### src/rtl/neuron_mac_if.sv
// Handshake bundle between the neuron MAC, its input feeder and the
// downstream activation stage. The MAC sits on the slave side.
interface neuron_mac_if #(
   parameter int DATA_W = 8
);

   logic                     in_valid;
   logic                     in_ready;
   logic signed [DATA_W-1:0] x_in;
   logic signed [DATA_W-1:0] w_in;
   logic signed [DATA_W-1:0] bias;
   logic                     z_valid;
   logic                     z_ready;
   logic signed [DATA_W-1:0] z_value;
   logic                     sat;

   modport master (
      output in_valid, x_in, w_in, bias, z_ready,
      input  in_ready, z_valid, z_value, sat
   );

   modport slave (
      input  in_valid, x_in, w_in, bias, z_ready,
      output in_ready, z_valid, z_value, sat
   );

endinterface

### src/rtl/neuron_mac.sv
// Single-neuron multiply-accumulate: takes N_INPUTS (x, w) beats plus a bias
// sampled on the first beat and produces a saturated Q.4 weighted sum.
module neuron_mac #(
   parameter int N_INPUTS = 2,
   parameter int DATA_W   = 8
) (
   input  logic           clk,
   input  logic           rst,
   neuron_mac_if.slave    bus
);

   localparam int PROD_W = 2 * DATA_W;
   localparam int CNT_W  = $clog2(N_INPUTS + 1);
   localparam int ACC_W  = PROD_W + CNT_W;

   localparam logic [CNT_W-1:0] LAST_IN_ACC = CNT_W'(N_INPUTS - 1);

   // Output range limits expressed at accumulator width for the clip compare.
   localparam logic signed [ACC_W-1:0] Z_MAX =
      {{(ACC_W-DATA_W+1){1'b0}}, {(DATA_W-1){1'b1}}};
   localparam logic signed [ACC_W-1:0] Z_MIN =
      {{(ACC_W-DATA_W+1){1'b1}}, {(DATA_W-1){1'b0}}};

   typedef enum logic [1:0] {
      IDLE,
      ACC,
      OUT
   } state_t;

   state_t state;
   state_t state_next;

   logic                     armed;
   logic                     ready;
   logic                     accept;
   logic                     load_z;

   logic signed [PROD_W-1:0] product;
   logic signed [ACC_W-1:0]  product_ext;
   logic signed [ACC_W-1:0]  bias_ext;
   logic signed [ACC_W-1:0]  acc;
   logic signed [ACC_W-1:0]  acc_next;
   logic signed [ACC_W-1:0]  shifted;
   logic [CNT_W-1:0]         cnt;
   logic [CNT_W-1:0]         cnt_next;

   logic signed [DATA_W-1:0] z_reg;
   logic signed [DATA_W-1:0] z_next;
   logic                     sat_reg;
   logic                     sat_next;

   assign accept = bus.in_valid && ready;
   assign load_z = accept && (state_next == OUT);

   // State register; armed keeps in_ready low until the first edge after reset.
   always_ff @(posedge clk or negedge rst) begin
      if (!rst) begin
         state <= IDLE;
         armed <= 1'b0;
      end else begin
         state <= state_next;
         armed <= 1'b1;
      end
   end

   // Next-state logic: collect N_INPUTS beats, then hold the result until consumed.
   always_comb begin
      state_next = state;
      case (state)
         IDLE: begin
            if (accept) begin
               state_next = (N_INPUTS == 1) ? OUT : ACC;
            end
         end
         ACC: begin
            if (accept && (cnt == LAST_IN_ACC)) begin
               state_next = OUT;
            end
         end
         OUT: begin
            if (bus.z_ready) begin
               state_next = IDLE;
            end
         end
         default: state_next = IDLE;
      endcase
   end

   // Output decode: ready while collecting, valid while holding a result.
   always_comb begin
      ready          = armed && (state != OUT);
      bus.in_ready   = ready;
      bus.z_valid    = (state == OUT);
      bus.z_value    = z_reg;
      bus.sat        = sat_reg;
   end

   // Accumulator update: bias is shifted up 4 bits to line up with the
   // 8 fractional bits of the full-width product.
   always_comb begin
      product     = bus.x_in * bus.w_in;
      product_ext = {{(ACC_W-PROD_W){product[PROD_W-1]}}, product};
      bias_ext    = {{(ACC_W-DATA_W-4){bus.bias[DATA_W-1]}}, bus.bias, 4'b0000};
      acc_next    = acc;
      cnt_next    = cnt;
      if (accept && (state == IDLE)) begin
         acc_next = bias_ext + product_ext;
         cnt_next = CNT_W'(1);
      end else if (accept && (state == ACC)) begin
         acc_next = acc + product_ext;
         cnt_next = cnt + CNT_W'(1);
      end
   end

   // Drop back to 4 fractional bits with floor rounding, then clip to DATA_W.
   always_comb begin
      shifted  = acc_next >>> 4;
      z_next   = shifted[DATA_W-1:0];
      sat_next = 1'b0;
      if (shifted > Z_MAX) begin
         z_next   = Z_MAX[DATA_W-1:0];
         sat_next = 1'b1;
      end else if (shifted < Z_MIN) begin
         z_next   = Z_MIN[DATA_W-1:0];
         sat_next = 1'b1;
      end
   end

   // Datapath registers; the result is captured only on the final beat so it
   // stays frozen for as long as the downstream stage stalls.
   always_ff @(posedge clk or negedge rst) begin
      if (!rst) begin
         acc     <= '0;
         cnt     <= '0;
         z_reg   <= '0;
         sat_reg <= 1'b0;
      end else begin
         acc <= acc_next;
         cnt <= cnt_next;
         if (load_z) begin
            z_reg   <= z_next;
            sat_reg <= sat_next;
         end
      end
   end

endmodule

### src/flat_wrapper.sv
// flat-port wrapper written by rule: the top's interface ports become plain ports
module neuron_mac_flat 
#(
   parameter int N_INPUTS = 2,
   parameter int DATA_W   = 8
)
  (clk, rst, bus_in_valid, bus_x_in, bus_w_in, bus_bias, bus_z_ready, bus_in_ready, bus_z_valid, bus_z_value, bus_sat);
  neuron_mac_if #(.DATA_W(DATA_W)) bus_i ();
  input  logic clk;
  input  logic rst;
  input wire logic [$bits(bus_i.in_valid)-1:0] bus_in_valid;
  input wire logic [$bits(bus_i.x_in)-1:0] bus_x_in;
  input wire logic [$bits(bus_i.w_in)-1:0] bus_w_in;
  input wire logic [$bits(bus_i.bias)-1:0] bus_bias;
  input wire logic [$bits(bus_i.z_ready)-1:0] bus_z_ready;
  output wire logic [$bits(bus_i.in_ready)-1:0] bus_in_ready;
  output wire logic [$bits(bus_i.z_valid)-1:0] bus_z_valid;
  output wire logic [$bits(bus_i.z_value)-1:0] bus_z_value;
  output wire logic [$bits(bus_i.sat)-1:0] bus_sat;
  assign bus_i.in_valid = bus_in_valid;
  assign bus_i.x_in = bus_x_in;
  assign bus_i.w_in = bus_w_in;
  assign bus_i.bias = bus_bias;
  assign bus_i.z_ready = bus_z_ready;
  assign bus_in_ready = bus_i.in_ready;
  assign bus_z_valid = bus_i.z_valid;
  assign bus_z_value = bus_i.z_value;
  assign bus_sat = bus_i.sat;
  neuron_mac #(.N_INPUTS(N_INPUTS), .DATA_W(DATA_W)) u_core (.clk(clk), .rst(rst), .bus(bus_i));
endmodule
### config.mk
export PLATFORM = ihp-sg13g2
export DESIGN_NAME = neuron_mac_flat
export DESIGN_NICKNAME = d
export VERILOG_FILES = /design/src/rtl/neuron_mac_if.sv /design/src/rtl/neuron_mac.sv /design/src/flat_wrapper.sv
export SDC_FILE = /design/constraint.sdc
export NUM_CORES = 1
export LEC_CHECK = 0
export BUFFER_PORTS_ARGS = -buffer_cell sg13g2_buf_4
export CELL_PAD_IN_SITES_DETAIL_PLACEMENT = 2
export CELL_PAD_IN_SITES_GLOBAL_PLACEMENT = 2
export CORE_ASPECT_RATIO = 1.25
export CORE_UTILIZATION = 35
export DETAILED_ROUTE_END_ITERATION = 10
export PLACE_DENSITY = 0.77
export REMOVE_ABC_BUFFERS = 1
export SLEW_MARGIN = 20
export SYNTH_ARGS = -nofsm -noshare
export SYNTH_HDL_FRONTEND = slang
export SYNTH_SLANG_ARGS = --single-unit
### constraint.sdc
create_clock -name clk -period 4.5 [get_ports clk]
set_input_delay 0.9 -clock clk [delete_from_list [all_inputs] [get_ports clk]]
set_output_delay 0.9 -clock clk [all_outputs]
set_load 0.01 [all_outputs]
### ihp-sg13g2_excerpts/config.mk
# From ihp-sg13g2/config.mk (excerpt)
# The design's config.mk overrides what is set with ?=.
export DONT_USE_CELLS += \
sg13g2_lgcp_1 \
sg13g2_sighold \
sg13g2_slgcp_1 \
sg13g2_dfrbp_2
export IO_PLACER_V ?= Metal2
export IO_PLACER_H ?= Metal3
export MIN_ROUTING_LAYER    ?= Metal2
export MAX_ROUTING_LAYER    ?= Metal5
### ihp-sg13g2_excerpts/tech.lef
# From ihp-sg13g2/lef/sg13g2_tech.lef (excerpt)
LAYER Metal1
  TYPE ROUTING ;
  DIRECTION HORIZONTAL ;
  PITCH 0.42 ;
  WIDTH 0.16 ;
END Metal1
LAYER Metal2
  TYPE ROUTING ;
  DIRECTION VERTICAL ;
  PITCH 0.48 ;
  WIDTH 0.20 ;
END Metal2
LAYER Metal3
  TYPE ROUTING ;
  DIRECTION HORIZONTAL ;
  PITCH 0.42 ;
  WIDTH 0.20 ;
END Metal3
LAYER Metal4
  TYPE ROUTING ;
  DIRECTION VERTICAL ;
  PITCH 0.48 ;
  WIDTH 0.20 ;
END Metal4
LAYER Metal5
  TYPE ROUTING ;
  DIRECTION HORIZONTAL ;
  PITCH 0.42 ;
  WIDTH 0.20 ;
END Metal5
# From ihp-sg13g2/lef/sg13g2_stdcell.lef (excerpt)
SITE CoreSite
  CLASS CORE ;
  SIZE 0.48 BY 3.78 ;
END CoreSite
### ihp-sg13g2_excerpts/setRC.tcl
# From ihp-sg13g2/setRC.tcl (excerpt)
# Resistance in kohm and capacitance in pF, per um of wire. Final timing uses extracted values instead.
set_layer_rc -layer Metal2 -resistance 2.53519E-03 -capacitance 1.69121E-04
set_layer_rc -layer Metal3 -resistance 1.54329E-03 -capacitance 1.82832E-04
set_layer_rc -layer Metal4 -resistance 6.31424E-04 -capacitance 1.66454E-04
set_layer_rc -layer Metal5 -resistance 6.84051E-04 -capacitance 8.57431E-05
set_wire_rc -signal -resistance 2.07259E-03 -capacitance 1.73072E-04
set_wire_rc -clock -resistance 2.48603E-03 -capacitance 1.44812E-04
### ihp-sg13g2_excerpts/cells.lib
/* Parts of the Liberty data used for synthesis and timing (excerpt, values as in the source). It
   holds, for a selection of cell families, the type with the most instances after synthesis of the
   first run. It also covers part of the worst setup path after layout of the first run. Some of
   that path's arcs have their delay table, with only the index points near the path's slews and
   loads. Where several tables fit an arc's edges, the slowest sets its delay; tables that set no
   delay on this path are left out. Further tables are examples, with their first few index points
   only. Other cells, attributes and tables are omitted. */
/* ihp-sg13g2/lib/sg13g2_stdcell_typ_1p20V_25C.lib */
library (sg13g2_stdcell_typ_1p20V_25C) {
  delay_model : table_lookup;
  capacitive_load_unit (1,pf);
  leakage_power_unit : "1pW";
  time_unit : "1ns";
  voltage_unit : "1V";
  nom_temperature : 25;
  nom_voltage : 1.2;
  operating_conditions (sg13g2_stdcell_typ_1p20V_25C) {
    process : 1;
    temperature : 25;
    voltage : 1.2;
  }
  power_lut_template (POWER_7x7ds1) {
    variable_1 : input_transition_time;
    variable_2 : total_output_net_capacitance;
  }
  lu_table_template (TIMING_DELAY_7x7ds1) {
    variable_1 : input_net_transition;
    variable_2 : total_output_net_capacitance;
  }
  cell (sg13g2_a22oi_1) {
    area : 10.8486;
    pin (Y) {
      direction : "output";
      function : "!((A1*A2)+(B1*B2))";
      timing () {
        related_pin : "B1";
        timing_sense : negative_unate;
        timing_type : combinational;
        when : "(A1 * !A2)";
        cell_rise (TIMING_DELAY_7x7ds1) {
          index_1 ("0.0186, 0.0966, 0.174");
          index_2 ("0.001, 0.0234");
          values ( \
            "0.0570122, 0.189285", \
            "0.0875936, 0.225227", \
            "0.108453, 0.259634" \
          );
        }
      }
    }
    pin (A1) {
      direction : "input";
      capacitance : 0.00310361;
      rise_capacitance : 0.00308057;
      fall_capacitance : 0.00312665;
    }
    pin (A2) {
      direction : "input";
      capacitance : 0.00309569;
      rise_capacitance : 0.00314706;
      fall_capacitance : 0.00304433;
    }
    pin (B1) {
      direction : "input";
      capacitance : 0.00303787;
      rise_capacitance : 0.00317505;
      fall_capacitance : 0.0029007;
    }
    pin (B2) {
      direction : "input";
      capacitance : 0.00301539;
      rise_capacitance : 0.00307879;
      fall_capacitance : 0.002952;
    }
  }
  cell (sg13g2_and3_2) {
    area : 12.7008;
    pin (X) {
      direction : "output";
      function : "(A*B*C)";
      timing () {
        related_pin : "B";
        timing_sense : positive_unate;
        timing_type : combinational;
        cell_fall (TIMING_DELAY_7x7ds1) {
          index_1 ("0.0186, 0.0966");
          index_2 ("0.001, 0.0468");
          values ( \
            "0.078297, 0.144475", \
            "0.118345, 0.185315" \
          );
        }
      }
    }
    pin (A) {
      direction : "input";
      capacitance : 0.00255446;
      rise_capacitance : 0.00255073;
      fall_capacitance : 0.00255819;
    }
    pin (B) {
      direction : "input";
      capacitance : 0.00252396;
      rise_capacitance : 0.00257083;
      fall_capacitance : 0.00247709;
    }
    pin (C) {
      direction : "input";
      capacitance : 0.00252784;
      rise_capacitance : 0.00258596;
      fall_capacitance : 0.00246972;
    }
  }
  cell (sg13g2_buf_1) {
    area : 7.2576;
    pin (X) {
      direction : "output";
      function : "A";
      timing () {
        related_pin : "A";
        timing_sense : positive_unate;
        timing_type : combinational;
        cell_fall (TIMING_DELAY_7x7ds1) {
          index_1 ("0.0186, 0.0966");
          index_2 ("0.001, 0.0234");
          values ( \
            "0.0526983, 0.107891", \
            "0.0854813, 0.142136" \
          );
        }
      }
    }
    pin (A) {
      direction : "input";
      capacitance : 0.00226339;
      rise_capacitance : 0.00229273;
      fall_capacitance : 0.00223405;
    }
  }
  cell (sg13g2_mux2_1) {
    area : 18.144;
    pin (X) {
      direction : "output";
      function : "(!S*A0)+(S*A1)";
      timing () {
        related_pin : "A0";
        timing_sense : positive_unate;
        timing_type : combinational;
        cell_rise (TIMING_DELAY_7x7ds1) {
          index_1 ("0.0186, 0.0966");
          index_2 ("0.001, 0.0234");
          values ( \
            "0.0777625, 0.147273", \
            "0.112718, 0.182556" \
          );
        }
      }
    }
    pin (A0) {
      direction : "input";
      capacitance : 0.00278055;
      rise_capacitance : 0.00282301;
      fall_capacitance : 0.00273808;
    }
    pin (A1) {
      direction : "input";
      capacitance : 0.00288461;
      rise_capacitance : 0.0029269;
      fall_capacitance : 0.00284232;
    }
    pin (S) {
      direction : "input";
      capacitance : 0.00505031;
      rise_capacitance : 0.00509659;
      fall_capacitance : 0.00500403;
    }
  }
  cell (sg13g2_nand2_1) {
    area : 7.2576;
    cell_leakage_power : 81.2456;
    pin (Y) {
      direction : "output";
      function : "!(A*B)";
    }
    pin (A) {
      direction : "input";
      capacitance : 0.00288593;
      rise_capacitance : 0.00292764;
      fall_capacitance : 0.00284422;
    }
    pin (B) {
      direction : "input";
      capacitance : 0.00297812;
      rise_capacitance : 0.00309603;
      fall_capacitance : 0.0028602;
    }
  }
  cell (sg13g2_nand2_2) {
    area : 10.8864;
    pin (Y) {
      direction : "output";
      function : "!(A*B)";
      timing () {
        related_pin : "B";
        timing_sense : negative_unate;
        timing_type : combinational;
        cell_fall (TIMING_DELAY_7x7ds1) {
          index_1 ("0.0186, 0.0966");
          index_2 ("0.001, 0.0468, 0.078");
          values ( \
            "0.0335398, 0.133185, 0.199677", \
            "0.0573555, 0.170153, 0.237361" \
          );
        }
      }
    }
    pin (A) {
      direction : "input";
      capacitance : 0.00559162;
      rise_capacitance : 0.00568422;
      fall_capacitance : 0.00549903;
    }
    pin (B) {
      direction : "input";
      capacitance : 0.00571313;
      rise_capacitance : 0.00595231;
      fall_capacitance : 0.00547395;
    }
  }
  cell (sg13g2_o21ai_1) {
    area : 9.072;
    cell_leakage_power : 126.64;
    pin (Y) {
      direction : "output";
      function : "!((A1+A2)*B1)";
      timing () {
        related_pin : "A2";
        timing_sense : negative_unate;
        timing_type : combinational;
        cell_rise (TIMING_DELAY_7x7ds1) {
          index_1 ("0.0186, 0.0966");
          index_2 ("0.001, 0.0234");
          values ( \
            "0.0584838, 0.216364", \
            "0.0878974, 0.251992" \
          );
        }
      }
    }
    pin (A1) {
      direction : "input";
      capacitance : 0.00337155;
      rise_capacitance : 0.00346418;
      fall_capacitance : 0.00327892;
    }
    pin (A2) {
      direction : "input";
      capacitance : 0.0033406;
      rise_capacitance : 0.00352754;
      fall_capacitance : 0.00315366;
    }
    pin (B1) {
      direction : "input";
      capacitance : 0.00320963;
      rise_capacitance : 0.00329962;
      fall_capacitance : 0.00311964;
    }
  }
  cell (sg13g2_or3_1) {
    area : 12.7008;
    pin (X) {
      direction : "output";
      function : "(A+B+C)";
      timing () {
        related_pin : "B";
        timing_sense : positive_unate;
        timing_type : combinational;
        cell_fall (TIMING_DELAY_7x7ds1) {
          index_1 ("0.0186, 0.0966, 0.174");
          index_2 ("0.001, 0.0234");
          values ( \
            "0.128107, 0.203094", \
            "0.156272, 0.231527", \
            "0.177169, 0.254006" \
          );
        }
      }
    }
    pin (A) {
      direction : "input";
      capacitance : 0.00259423;
      rise_capacitance : 0.00260481;
      fall_capacitance : 0.00258366;
    }
    pin (B) {
      direction : "input";
      capacitance : 0.00252763;
      rise_capacitance : 0.00256438;
      fall_capacitance : 0.00249088;
    }
    pin (C) {
      direction : "input";
      capacitance : 0.00240308;
      rise_capacitance : 0.00249939;
      fall_capacitance : 0.00230678;
    }
  }
  cell (sg13g2_xnor2_1) {
    area : 14.5152;
    cell_leakage_power : 194.767;
    pin (Y) {
      direction : "output";
      function : "!(A^B)";
      internal_power () {
        related_pin : "B";
        rise_power (POWER_7x7ds1) {
          index_1 ("0.0186, 0.0966");
          index_2 ("0.001, 0.0234");
          values ( \
            "0.00795466, 0.0079216", \
            "0.00761747, 0.00777512" \
          );
        }
      }
    }
    pin (A) {
      direction : "input";
      capacitance : 0.00562179;
      rise_capacitance : 0.00565498;
      fall_capacitance : 0.0055886;
    }
    pin (B) {
      direction : "input";
      capacitance : 0.00508831;
      rise_capacitance : 0.00510961;
      fall_capacitance : 0.00506701;
    }
  }
}
* Word-level counts from Yosys, hierarchy flattened
Cells that the tools add are included.
** Word-level totals
- Register bits after elaboration :: 32
- Input port bits :: 28
- Output and inout port bits :: 11
- Logic and storage cells :: 38
** Operators by class
- Add/subtract/negate cells :: 3
- Multipliers :: 1
- Magnitude comparators :: 2
- Eq/ne operators :: 5
- Muxes and demuxes :: 12
- Reductions and logical operators :: 8
** Operators by type and width (count)
- 18-bit 2-to-1 mux :: 2
- 18-bit by 16-bit adder with 18-bit output :: 1
- 12-bit by 16-bit adder with 17-bit output :: 1
- 8-bit by 8-bit multiplier with 16-bit output :: 1
- 8-bit 2-to-1 mux :: 2
- 14-bit by 8-bit > comparator with 1-bit output (second input constant) :: 1
- 14-bit by 8-bit < comparator with 1-bit output (second input constant) :: 1
- 2-bit 2-to-1 mux :: 5
- 1-bit logical AND :: 6
- 2-bit one-hot mux with 3 select lines :: 1
- 2-bit by 1-bit == test with 1-bit output (second input constant) :: 2
- 2-bit == test (second input constant) :: 2
- 2-bit by 1-bit adder with 2-bit output (second input constant) :: 1
- 2-bit logical NOT :: 1
- 1-bit 2-to-1 mux :: 2
- 2-bit != test (second input constant) :: 1
- 2-bit nonzero test :: 1

* Longest topological paths before layout
Gate-level depths: netlist of the first run.
- Depth after elaboration :: 9
- Depth in mapped cells :: 30
- Gate-level depth less buffers :: 23

* Least setup slack after synthesis of the first run
Ideal clock, no wire load.
- Path kind :: input to register
- From :: in bus_x_in[0]
- To :: reg u_core.z_reg[0], in the netlist u_core.bus.z_value[0]
- Data arrival time :: 4359 ps
- Setup slack :: 13 ps
- Stages :: 29
- Buffers on the path :: 6
- Cell sequence :: buf_2 and4_1 buf_1 xor2_1 xnor2_1 xnor2_1 nor2b_1 a21oi_2 a21o_1 buf_2 a22oi_1 o21ai_1 nand3_1 a221oi_1 a221oi_1 nor3_1 nand2b_2 buf_8 inv_4 a221oi_1 buf_2 o21ai_1 a22oi_1 mux2_1 a221oi_1 buf_4 and2_2 a21oi_2 o21ai_1
** Between the ends
- Longest elaborated chain between the ends :: 7
- Elaborated cells between the ends (all ways) :: 9
- Those cells by class :: add/sub: 2; mul: 1; order compare: 2; mux: 4
** Ends and longest elaborated chain
- start, declared :: line flat_wrapper.sv:12 : input wire logic [$bits(bus_i.x_in)-1:0] bus_x_in;
- 8-bit by 8-bit multiplier with 16-bit output (*) :: line neuron_mac.sv:101 : product = bus.x_in * bus.w_in;
- 18-bit by 16-bit adder with 18-bit output :: line neuron_mac.sv:110 : acc_next = acc + product_ext;
- 18-bit 2-to-1 mux :: line neuron_mac.sv:109 : end else if (accept && (state == ACC)) begin
- 18-bit 2-to-1 mux (*) :: line neuron_mac.sv:106 : if (accept && (state == IDLE)) begin
- 14-bit by 8-bit < comparator with 1-bit output :: line neuron_mac.sv:123 : end else if (shifted < Z_MIN) begin
- 8-bit 2-to-1 mux :: line neuron_mac.sv:123
- 8-bit 2-to-1 mux (*) :: line neuron_mac.sv:120 : if (shifted > Z_MAX) begin
- end signal, assigned :: line neuron_mac.sv:141 : z_reg <= z_next;
- end, declared :: line neuron_mac.sv:47 : logic signed [DATA_W-1:0] z_reg;
Every way passes the cells marked *; elsewhere a longest branch is shown, timed or not. The select of a mux whose other input is x is not followed.
A chain may end at the register's enable or synchronous reset.

* Worst setup path after layout of the first run
- From :: in bus_w_in[0]
- To :: reg u_core.acc[3]
** Between the ends
- Longest elaborated chain between the ends :: 4
- Elaborated cells between the ends (all ways) :: 5
- Those cells by class :: add/sub: 2; mul: 1; mux: 2
** Ends and longest elaborated chain
- start, declared :: line flat_wrapper.sv:13 : input wire logic [$bits(bus_i.w_in)-1:0] bus_w_in;
- 8-bit by 8-bit multiplier with 16-bit output (*) :: line neuron_mac.sv:101
- 18-bit by 16-bit adder with 18-bit output :: line neuron_mac.sv:110
- 18-bit 2-to-1 mux :: line neuron_mac.sv:109
- 18-bit 2-to-1 mux (*) :: line neuron_mac.sv:106
- end signal, assigned :: line neuron_mac.sv:138 : acc <= acc_next;
- end, declared :: line neuron_mac.sv:41 : logic signed [ACC_W-1:0] acc;
Marked as above.

* The excerpt's cells in the synthesized netlist of the first run
** Instances and area
- nand2_1 :: count 133, area 965.3 um2
- o21ai_1 :: count 102, area 925.3 um2
- xnor2_1 :: count 83, area 1204.8 um2
- buf_1 :: count 41, area 297.6 um2
- a22oi_1 :: count 31, area 336.3 um2
- or3_1 :: count 15, area 190.5 um2
- mux2_1 :: count 12, area 217.7 um2
- nand2_2 :: count 4, area 43.5 um2
- types not in the excerpt (29) :: count 596, area 7433.6 um2
- all cells :: count 1017, area 11614.6 um2

* Worst setup path after layout of the first run, arc by arc
Loads are pin plus wire capacitance. Wire resistance can move a delay away from a plain table lookup.
** Start of the path
- Path kind :: input to register
- Arrival at the input port :: 0.9000 ns
** Arcs
- buf_8 :: timing arc A to X, transitions rise to rise, input wire delay 0.0002 ns, input slew 0.0003 ns, output load 0.0527 pF, cell delay 0.0668 ns
- buf_1 :: timing arc A to X, transitions rise to rise, input wire delay 0.0009 ns, input slew 0.0373 ns, output load 0.0160 pF, cell delay 0.1015 ns
- nand2_2 :: timing arc A to Y, transitions rise to fall, input wire delay 0.0002 ns, input slew 0.0730 ns, output load 0.0152 pF, cell delay 0.0778 ns
- buf_1 :: timing arc A to X, transitions fall to fall, input wire delay 0.0002 ns, input slew 0.0631 ns, output load 0.0147 pF, cell delay 0.1056 ns
- or3_1 :: timing arc B to X, transitions fall to fall, input wire delay 0.0002 ns, input slew 0.0545 ns, output load 0.0166 pF, cell delay 0.1932 ns
- and3_2 :: timing arc B to X, transitions fall to fall, input wire delay 0.0002 ns, input slew 0.0760 ns, output load 0.0152 pF, cell delay 0.1283 ns
- o21ai_1 :: timing arc A2 to Y, transitions fall to rise, input wire delay 0.0002 ns, input slew 0.0400 ns, output load 0.0232 pF, cell delay 0.2243 ns
- buf_1 :: timing arc A to X, transitions rise to rise, input wire delay 0.0007 ns, input slew 0.2542 ns, output load 0.0119 pF, cell delay 0.1522 ns
- buf_1 :: timing arc A to X, transitions rise to rise, input wire delay 0.0002 ns, input slew 0.0623 ns, output load 0.0136 pF, cell delay 0.1052 ns
- buf_1 :: timing arc A to X, transitions rise to rise, input wire delay 0.0003 ns, input slew 0.0639 ns, output load 0.0047 pF, cell delay 0.0799 ns
- buf_1 :: timing arc A to X, transitions rise to rise, input wire delay 0.0000 ns, input slew 0.0301 ns, output load 0.0046 pF, cell delay 0.0653 ns
- buf_1 :: timing arc A to X, transitions rise to rise, input wire delay 0.0000 ns, input slew 0.0287 ns, output load 0.0101 pF, cell delay 0.0805 ns
- [... 26 more ...]
- buf_1 :: timing arc A to X, transitions rise to rise, input wire delay 0.0001 ns, input slew 0.0327 ns, output load 0.0036 pF, cell delay 0.0633 ns
- buf_1 :: timing arc A to X, transitions rise to rise, input wire delay 0.0000 ns, input slew 0.0250 ns, output load 0.0052 pF, cell delay 0.0648 ns
- buf_1 :: timing arc A to X, transitions rise to rise, input wire delay 0.0001 ns, input slew 0.0308 ns, output load 0.0048 pF, cell delay 0.0661 ns
- buf_1 :: timing arc A to X, transitions rise to rise, input wire delay 0.0000 ns, input slew 0.0294 ns, output load 0.0073 pF, cell delay 0.0728 ns
- buf_1 :: timing arc A to X, transitions rise to rise, input wire delay 0.0001 ns, input slew 0.0388 ns, output load 0.0036 pF, cell delay 0.0659 ns
- buf_1 :: timing arc A to X, transitions rise to rise, input wire delay 0.0000 ns, input slew 0.0251 ns, output load 0.0100 pF, cell delay 0.0788 ns
- buf_2 :: timing arc A to X, transitions rise to rise, input wire delay 0.0002 ns, input slew 0.0492 ns, output load 0.0159 pF, cell delay 0.0936 ns
- nand2_2 :: timing arc B to Y, transitions rise to fall, input wire delay 0.0001 ns, input slew 0.0434 ns, output load 0.0191 pF, cell delay 0.0820 ns
- nand2_2 :: timing arc B to Y, transitions fall to rise, input wire delay 0.0003 ns, input slew 0.0744 ns, output load 0.0058 pF, cell delay 0.0501 ns
- mux2_1 :: timing arc A0 to X, transitions rise to rise, input wire delay 0.0001 ns, input slew 0.0468 ns, output load 0.0059 pF, cell delay 0.1055 ns
- o21ai_1 :: timing arc A2 to Y, transitions rise to fall, input wire delay 0.0001 ns, input slew 0.0423 ns, output load 0.0038 pF, cell delay 0.0586 ns
- a22oi_1 :: timing arc B1 to Y, transitions fall to rise, input wire delay 0.0000 ns, input slew 0.0447 ns, output load 0.0056 pF, cell delay 0.0950 ns
** End of the path
- Data arrival time :: 5.3434 ns
- Data required time :: 4.5361 ns
- Setup slack :: -0.8072 ns

==> flow_summary.yaml, run 1 <==
setup_path:
  start_kind: "primary input"
  critical_path_class: "in2reg"
  critPathRequiredTime_ps: 4540
  r2r_cells: 25
  regToRegStartpoint: "u_core.acc[0]"
  cpPeakStageDelay_ps: 220
  crit_path_end_kind: "register"
  cpMostUsedCell: "buf_1"
  arrival_ps: 5340
  rrSetupSlack_ps: 390
  critPathLaunch: "bus_w_in[0]"
  crit_slowest_cell: "o21ai_1"
  reg2reg_to: "u_core.bus.z_value[5]"
  critPathMaxFanout: 7
sta:
  period_share: 1.179
  rsz0062_at_grt: "yes"
  setup-tns-final_ps: -9581
  setup-violations-final: 17
  finClkSkew_ps: 5.905
  hold_viol_final: 0
  drv_fanout: 0
  drv_slew: 0
  relSlewSlack: 0.8722
  setup_slack_ps: -807.2
  tightest_slew_ps: 320.5
  fin_crit_ps: 5307
  fmax_ghz: 0.1884
global_route:
  grt_pass1_vias: 9441
  grt.total_usage: 0.1183
  overflow: 0
  grt_pass1_wl_um: 66680
  antenna_found_initial: 0
  grt_max_degree: 9
layout:
  antennaDiodeCount: 0
  largest-register: "u_core.acc"
  nets: 1522
  num-fill-cells: 2289
  largest_reg_flops: 18
  postLayoutCellArea_sq_um: 16520
  area_growth_pct: 42.24
  drive_gt1_frac: 0.1836
placed_design:
  place_area_sq_um: 13620
  dpl.hpwl_um: 26850
  port-buffer-count: 38
  placement.setup.worst_slack_ps: -352.7
  place_congestion: 0.4932
clock_tree:
  path_clk_slew_ps: 30
  numClockSinks: 32
  numCtsBuffers: 9
  clock_tree.root_cell: "buf_8"
  clock_latency_ps: 170
  cts_hold_buf: 0
  cts_tree: "done"
  clockBufferDepth: 2
  htree_levels: 3
status:
  outcome: "finished with violations"
  violations: "setup timing"
logic_synthesis:
  yosysUniqueCellTypes: 37
  yosysSeqAreaShare: 0.1350
  synth-simple-area-share: 0.3470
  synthTopCellsByArea: "dfrbpq_1 (13%), xnor2_1 (10%), nand2_1 (8.3%)"
  synth-seq-cells: 32
  synth_largest_area_cell: "dfrbpq_1"
  synth.cell_area_sq_um: 11620
  synth_commonest_cells: "nand2_1 (133), o21ai_1 (102), xnor2_1 (83), a21oi_1 (76), nor2_1 (62)"
  netlist_instances: 1017
  synth_xor_area_frac: 0.1537
  synthMuxAreaShare: 0.01875
  yosysTopAreaCellShare: 0.1350
  syn_avg_cell_area_sq_um: 11.42
  synth-compound-area-share: 0.2431
  synth_most_common_cell: "nand2_1"
  synth_comb_area_leader: "simple AND/OR/NAND/NOR gates"
  ys.flop_type: "dfrbpq_1"
  yosysWarnings: 1
detailed_routing:
  ant_nets: 0
  post-route-drc-count: 0
  drtIter0Drc: 1103
  wl_per_cell_um: 37.32
  vias_per_cell: 7.156
  routed_wl_um: 55690
  num_vias: 10680
  dr.pass1.iters: 5
pwr:
  vdd_drop_max_v: 0.01121
  powerDensity_nw_per_um2: 281.9
  leakage_nw: 1075
  fin_total_pwr_mw: 4.657
floorplanning:
  rows: 53
  coreArea_sq_um: 32500
  die_area_sq_um: 47240
  ios: 39
  nWellTaps: 0
  initial_utilization: 0.3574
  die-width_um: 197.9
  dieHeight_um: 238.7
worst_hold_path:
  holdPathStages: 2
  hp-start: "u_core.bus.z_value[0]"
  min_path_type: "reg2reg"
  holdPathEnd: "u_core.bus.z_value[0]"
run:
  maxCapViolations: 0
-- worst max-delay path by stage --
stage / end / cells after the start / slack (ps)
finish: u_core.acc[3] / 50 / -810
global placement: u_core.bus.z_value[2] / 27 / -210
detailed placement: u_core.bus.z_value[4] / 26 / -350
CTS: u_core.bus.z_value[5] / 34 / -10
floorplan: u_core.bus.z_value[0] / 22 / -270
global route: u_core.acc[3] / 49 / -1080
-- metal layers --
metal	up-vias	wire length (um)	global-route usage
Metal1	4512	-	-
Metal2	5369	31230	0.3435
Metal3	791	17570	0.1429
Metal4	5	6838	0.008841
Metal5	-	44	0
-- cells in the final DEF (no fill, tap or decap), types with 5 or more instances in the layout --
master    instances
a21o_1           31
a21oi_1          56
a21oi_2          25
a221oi_1         28
a22oi_1          31
and2_1           22
and2_2            5
and3_1            5
and4_1           12
buf_1           386
buf_16            7
buf_2            84
buf_4            33
buf_8            45
dfrbpq_1         32
inv_1            40
mux2_1           12
nand2_1         106
nand2_2          31
nand2b_1         24
nand2b_2          5
nand3_1          45
nand3b_1          9
nand4_1          16
nor2_1           53
nor2_2            9
nor2b_1          12
nor2b_2           5
nor3_1           32
nor3_2           11
nor4_2            6
o21ai_1         102
or2_1            20
or3_1            14
or4_1             5
xnor2_1          83
xor2_1           40
-- report_power, final --
part	switching (mW)	total (mW)	internal, mW
Combinational	2.17	3.79	1.62
Clock	0.0854	0.233	0.146
Sequential	0.0858	0.634	0.548
-- stage by stage --
step,instances,hold slack (ps),utilization
floorplan,937,286.7,-
global route,1492,312.1,0.5083
CTS,1390,288.3,0.4619
finish,1492,289.0,0.5083
global placement,1271,278.0,0.4189
detailed placement,1271,280.3,0.4189
-- layout make-up --
class,instances,area [sq um],share of cell area
Multi-Input combinational cell,859,9264,0.5607
Timing Repair Buffer,546,5209,0.3153
Sequential cell,32,1568,0.09488
Inverter,45,261.3,0.01581
Clock buffer,9,212.3,0.01285
Tie cell,1,7.258,0.0004393
-- repair_timing --
item / 4_1_cts / 5_1_grt
gates cloned: 0 / 0
setup endpoints to repair: 10 / 17
resized for setup: 68 / 138
setup buffers: 113 / 130
pin swaps: 107 / 145
-- cells by family (layout without fill, tap and decap cells) --
group                     count (synthesis)  after routing
DFF                                      32             32
muxes                                    12             12
and+or+nand+nor                         451            451
buffers and inverters                   125            600
xor gates and xnor gates                123            123
AOI/OAI and AO/OA                       273            273
other                                     1              1
-- critical path: cells and delay by family --
family,cells,cell delay [ps]
buffers and inverters,41,3460
multiplexers,1,110
AO/OA/AOI/OAI,3,380
AND/OR/NAND/NOR,5,530
Power figures use the tool's default switching activity.
==> run 2, diff against run 1 <==
--- a/config.mk
+++ b/config.mk
@@ -9,6 +9,7 @@
 export CELL_PAD_IN_SITES_DETAIL_PLACEMENT = 2
 export CELL_PAD_IN_SITES_GLOBAL_PLACEMENT = 2
 export CORE_ASPECT_RATIO = 1.25
+export CORE_MARGIN = 20
 export CORE_UTILIZATION = 35
 export DETAILED_ROUTE_END_ITERATION = 10
 export PLACE_DENSITY = 0.77
==> run 2 against run 1 <==
- the flow still finishes with violations (setup timing)
- wire length decreased by 1.7%
- cell count is 0.40% higher
- critical path depth is 14 lower
- global-route usage rose by 1.7 points
- count of clock-buffer cells in the layout stayed put
- register-to-register slack worse by 530 ps
- sequential power increased by 0.8%
- critical endpoint is now u_core.bus.z_value[6]
- sequential share of layout area about the same
- total power increased by 4.4%
- hold slack improved by 16 ps
- setup slack worse by 160 ps
==> flow_summary.yaml, run 2 (synthesis results as in run 1) <==
setup_path:
  critical_path_class: "in2reg"
  cpPeakStageDelay_ps: 230
  start_kind: "primary input"
  regToRegStartpoint: "u_core.acc[0]"
  rrSetupSlack_ps: -140
  critPathRequiredTime_ps: 4530
  arrival_ps: 5510
  r2r_cells: 31
  reg2reg_to: "u_core.bus.z_value[6]"
  crit_path_end_kind: "register"
  cpMostUsedCell: "buf_1"
  crit_slowest_cell: "or4_1"
  critPathMaxFanout: 7
clock_tree:
  cts_hold_buf: 0
  htree_levels: 3
  clockBufferDepth: 2
  path_clk_slew_ps: 30
  clock_latency_ps: 170
  numClockSinks: 32
  cts_tree: "done"
  numCtsBuffers: 9
  clock_tree.root_cell: "buf_8"
detailed_routing:
  vias_per_cell: 6.981
  dr.pass1.iters: 5
  wl_per_cell_um: 36.55
  num_vias: 10460
  post-route-drc-count: 0
  routed_wl_um: 54750
  drtIter0Drc: 973
  ant_nets: 0
floorplanning:
  ios: 39
  die-width_um: 202.9
  initial_utilization: 0.3563
  die_area_sq_um: 49450
  dieHeight_um: 243.7
  nWellTaps: 0
  rows: 53
  coreArea_sq_um: 32600
status:
  outcome: "finished with violations"
  violations: "setup timing"
pwr:
  p_sw_frac: 0.5032
  powerDensity_nw_per_um2: 295.6
  fin_total_pwr_mw: 4.862
  power_switching_mw: 2.446
  cell_internal_pwr_mw: 2.414
  p_comb_frac: 0.820
  leakage_nw: 1079
  pwr-share-clk: 0.049
  vdd_drop_max_v: 0.01157
  power_frac_seq: 0.131
sta:
  fmax_ghz: 0.1828
  relSlewSlack: 0.8565
  period_share: 1.216
  drv_slew: 0
  hold_viol_final: 0
  setup_slack_ps: -971.9
  drv_fanout: 0
  fin_crit_ps: 5472
  setup-violations-final: 15
  setup-tns-final_ps: -10790
  rsz0062_at_grt: "yes"
  finClkSkew_ps: 6.314
  tightest_slew_ps: 359.8
global_route:
  antenna_found_initial: 0
  overflow: 0
  grt.total_usage: 0.1356
  grt_pass1_wl_um: 77300
  grt_max_degree: 9
  grt_pass1_vias: 10160
placed_design:
  port-buffer-count: 38
  place_congestion: 0.4983
  dpl.hpwl_um: 27560
  placement.setup.worst_slack_ps: -407.7
layout:
  area_growth_pct: 41.58
  drive_gt1_frac: 0.1575
  final_cell_mix: "buf_1 (400), nand2_1 (112), o21ai_1 (102)"
  final_common_cell: "buf_1"
  final_core_util: 0.5045
  largest-register: "u_core.acc"
  largest_reg_flops: 18
  num-fill-cells: 2314
  nets: 1528
  antennaDiodeCount: 0
worst_hold_path:
  min_path_type: "reg2reg"
  holdPathEnd: "u_core.bus.z_value[3]"
  holdPathStages: 2
  hp-start: "u_core.bus.z_value[3]"
run:
  maxCapViolations: 0
[run 2: per-layer routing]
layer | wire length [um] | track usage
Metal5 | 0 | 0
Metal4 | 5904 | 0.02708
Metal3 | 18100 | 0.1497
Metal2 | 30750 | 0.4016
[run 2: worst max-delay path by stage]
stage,start,to
2_1_floorplan,bus_x_in[2],u_core.bus.z_value[0]
3_3_place_gp,bus_x_in[3],u_core.bus.z_value[1]
3_5_place_dp,bus_x_in[3],u_core.bus.z_value[4]
4_1_cts,bus_w_in[4],u_core.bus.z_value[4]
5_1_grt,bus_w_in[1],u_core.bus.z_value[6]
6_report,bus_w_in[1],u_core.bus.z_value[6]
[run 2: worst max-delay path, delay by kind of cell]
kind / cells / cell delay, ps
AO/OA/AOI/OAI: 11 / 1160
XOR/XNOR: 4 / 750
buffers and inverters: 14 / 1560
multiplexers: 1 / 190
AND/OR/NAND/NOR: 6 / 900
[run 2: power by group through the flow]
stage | logic (mW) | clock network, mW | registers [mW]
3_5_place_dp | 2.58 | 0 | 0.617
2_1_floorplan | 1.65 | 0 | 0.608
6_report | 3.98 | 0.238 | 0.639
5_1_grt | 4.31 | 0.248 | 0.650
3_3_place_gp | 2.44 | 0 | 0.615
4_1_cts | 3.17 | 0.225 | 0.619
[run 2: per-stage QoR]
step | cells | hold slack [ps] | area (sq um)
after floorplan | 937 | 286.7 | 10680
after global placement | 1290 | 278.1 | 13820
after detailed placement | 1290 | 281.1 | 13820
after CTS | 1502 | 289.7 | 16030
after global routing | 1498 | 329.1 | 16450
final | 1498 | 304.6 | 16450
[run 2: layout make-up]
cell class / instances / area, sq um / share of cell area
flip-flops and latches: 32 / 1568 / 0.09532
clock buffers: 9 / 212.3 / 0.01291
tie cells: 1 / 7.258 / 0.0004413
repair buffers: 552 / 5267 / 0.3203
inverters: 45 / 257.6 / 0.01567
multi-input cells: 859 / 9134 / 0.5554
[run 2: repair_timing]
action / CTS / global route
pin swaps: 102 / 92
endpoints found under the setup margin: 10 / 20
resized for setup: 75 / 68
setup buffers: 204 / 74
==> run 3, diff against run 2 <==
--- a/config.mk
+++ b/config.mk
@@ -10,9 +10,9 @@
 export CELL_PAD_IN_SITES_GLOBAL_PLACEMENT = 2
 export CORE_ASPECT_RATIO = 1.25
 export CORE_MARGIN = 20
-export CORE_UTILIZATION = 35
+export CORE_UTILIZATION = 40
 export DETAILED_ROUTE_END_ITERATION = 10
-export PLACE_DENSITY = 0.77
+export PLACE_DENSITY = 0.83
 export REMOVE_ABC_BUFFERS = 1
 export SLEW_MARGIN = 20
 export SYNTH_ARGS = -nofsm -noshare
==> constraint.sdc (replaced) <==
create_clock -name clk -period 6.5 [get_ports clk]
set_input_delay 1.3 -clock clk [delete_from_list [all_inputs] [get_ports clk]]
set_output_delay 1.3 -clock clk [all_outputs]
set_load 0.01 [all_outputs]
==> run 3 against run 2 <==
- the flow now finishes without violations
- largest power group unchanged
- sequential power down 33%
- hold slack worse by 17 ps
- sequential share of layout area up 3.7 points
- cell area down 28%
- first-iteration DRC count down 73%
==> flow_summary.yaml, run 3 (synthesis results as in run 1) <==
clock_tree:
  path_clk_slew_ps: 20
  numClockSinks: 32
  cts_hold_buf: 0
  clockBufferDepth: 2
  cts_tree: "done"
  clock_latency_ps: 170
  clock_tree.root_cell: "buf_8"
  numCtsBuffers: 9
  htree_levels: 3
  postCtsSetupBuffers: 0
  cts.repair.resized: 0
global_route:
  overflow: 0
  grt_max_degree: 9
  grt.total_usage: 0.07953
  grt_pass1_wl_um: 44000
  grt_pass1_vias: 7254
  antenna_found_initial: 0
sta:
  drv_fanout: 0
  fin_crit_ps: 5837
  tightest_slew_ps: 507.6
  drv_slew: 0
  finClkSkew_ps: 3.561
  setup-tns-final_ps: 0
  fmax_ghz: 0.1713
  hold_viol_final: 0
  period_share: 0.8979
  relSlewSlack: 0.7975
  setup-violations-final: 0
  rsz0062_at_grt: "no"
layout:
  final_cell_mix: "nand2_1 (133), o21ai_1 (102), xnor2_1 (83)"
  final_common_cell: "nand2_1"
  area_growth_pct: 2.250
  antennaDiodeCount: 0
  largest-register: "u_core.acc"
  drive_gt1_frac: 0.06136
  largest_reg_flops: 18
  nets: 1073
worst_hold_path:
  holdPathStages: 2
  min_path_type: "reg2reg"
pwr:
  fin_total_pwr_mw: 2.067
  powerDensity_nw_per_um2: 174.1
  leakage_nw: 1025
  vdd_drop_max_v: 0.008122
detailed_routing:
  drtIter0Drc: 266
  routed_wl_um: 26880
  dr.pass1.iters: 5
  ant_nets: 0
  num_vias: 6924
  vias_per_cell: 6.639
  wl_per_cell_um: 25.77
  post-route-drc-count: 0
floorplanning:
  rows: 49
  coreArea_sq_um: 28180
  dieHeight_um: 230.5
  die-width_um: 192.4
  initial_utilization: 0.4122
  nWellTaps: 0
  ios: 39
  die_area_sq_um: 44360
placed_design:
  place_congestion: 0.4892
  dpl.hpwl_um: 22670
  port-buffer-count: 38
setup_path:
  crit_path_end_kind: "register"
  r2r_cells: 23
  arrival_ps: 5870
  critical_path_class: "in2reg"
  start_kind: "primary input"
  critPathRequiredTime_ps: 6530
  critPathMaxFanout: 8
status:
  outcome: "complete, no violations"
run:
  maxCapViolations: 0
==> run 3: final timing paths <==
check,startpoint,end,slack [ps]
setup / recovery,bus_x_in[3],u_core.bus.z_value[1],660
hold / removal,u_core.bus.z_value[6],u_core.bus.z_value[6],290
setup reg to reg,u_core.acc[0],u_core.bus.z_value[1],2400
hold reg to reg,u_core.bus.z_value[6],u_core.bus.z_value[6],290
max in group asynchronous,rst,u_core.acc[17],4860
min in group asynchronous,rst,u_core.acc[6],1340
==> run 3: cell type report <==
class / instances / area, sq um
Fill cell: 2093 / 16310
Multi-Input combinational cell: 859 / 8858
Sequential cell: 32 / 1568
Timing Repair Buffer: 97 / 981.6
Inverter: 45 / 250.4
Clock buffer: 9 / 212.3
Tie cell: 1 / 7.258
==> run 3: where the power goes <==
group	internal, mW	switching, mW
clock network	0.101	0.0536
registers	0.379	0.0470
logic	0.613	0.872
total	1.09	0.973
==> run 3: critical path, cell delays in order <==
cell	delay (ps)
buf_4	70
buf_1	150
buf_1	210
nand2_1	150
xor2_1	180
a21o_1	130
and4_1	180
nor2_1	50
xor2_1	300
a21o_1	260
a22oi_1	150
o21ai_1	200
nand3_1	150
a221oi_1	310
nand2_1	110
a221oi_1	150
buf_1	190
inv_1	150
a221oi_1	320
o21ai_1	190
a22oi_1	150
mux2_1	190
a221oi_1	200
buf_1	220
a21oi_1	110
o21ai_1	100
==> run 3: per-layer routing <==
layer	routed length (um)	GRT usage
Metal5	0	0
Metal4	498	0.0008834
Metal3	10620	0.1118
Metal2	15760	0.2158
==> run 3: metrics by stage <==
step / hold WS (ps) / cells / utilization / instance area, sq um / setup slack [ps]
2_1_floorplan: 286.7 / 937 / - / 10680 / 1328
3_3_place_gp: 278.6 / 1034 / 0.4139 / 11660 / 750.2
3_5_place_dp: 282.8 / 1034 / 0.4139 / 11660 / 500.8
4_1_cts: 291.4 / 1043 / 0.4214 / 11880 / 645.8
5_1_grt: 300.9 / 1043 / 0.4214 / 11880 / 82.24
6_report: 287.8 / 1043 / 0.4214 / 11880 / 663.5
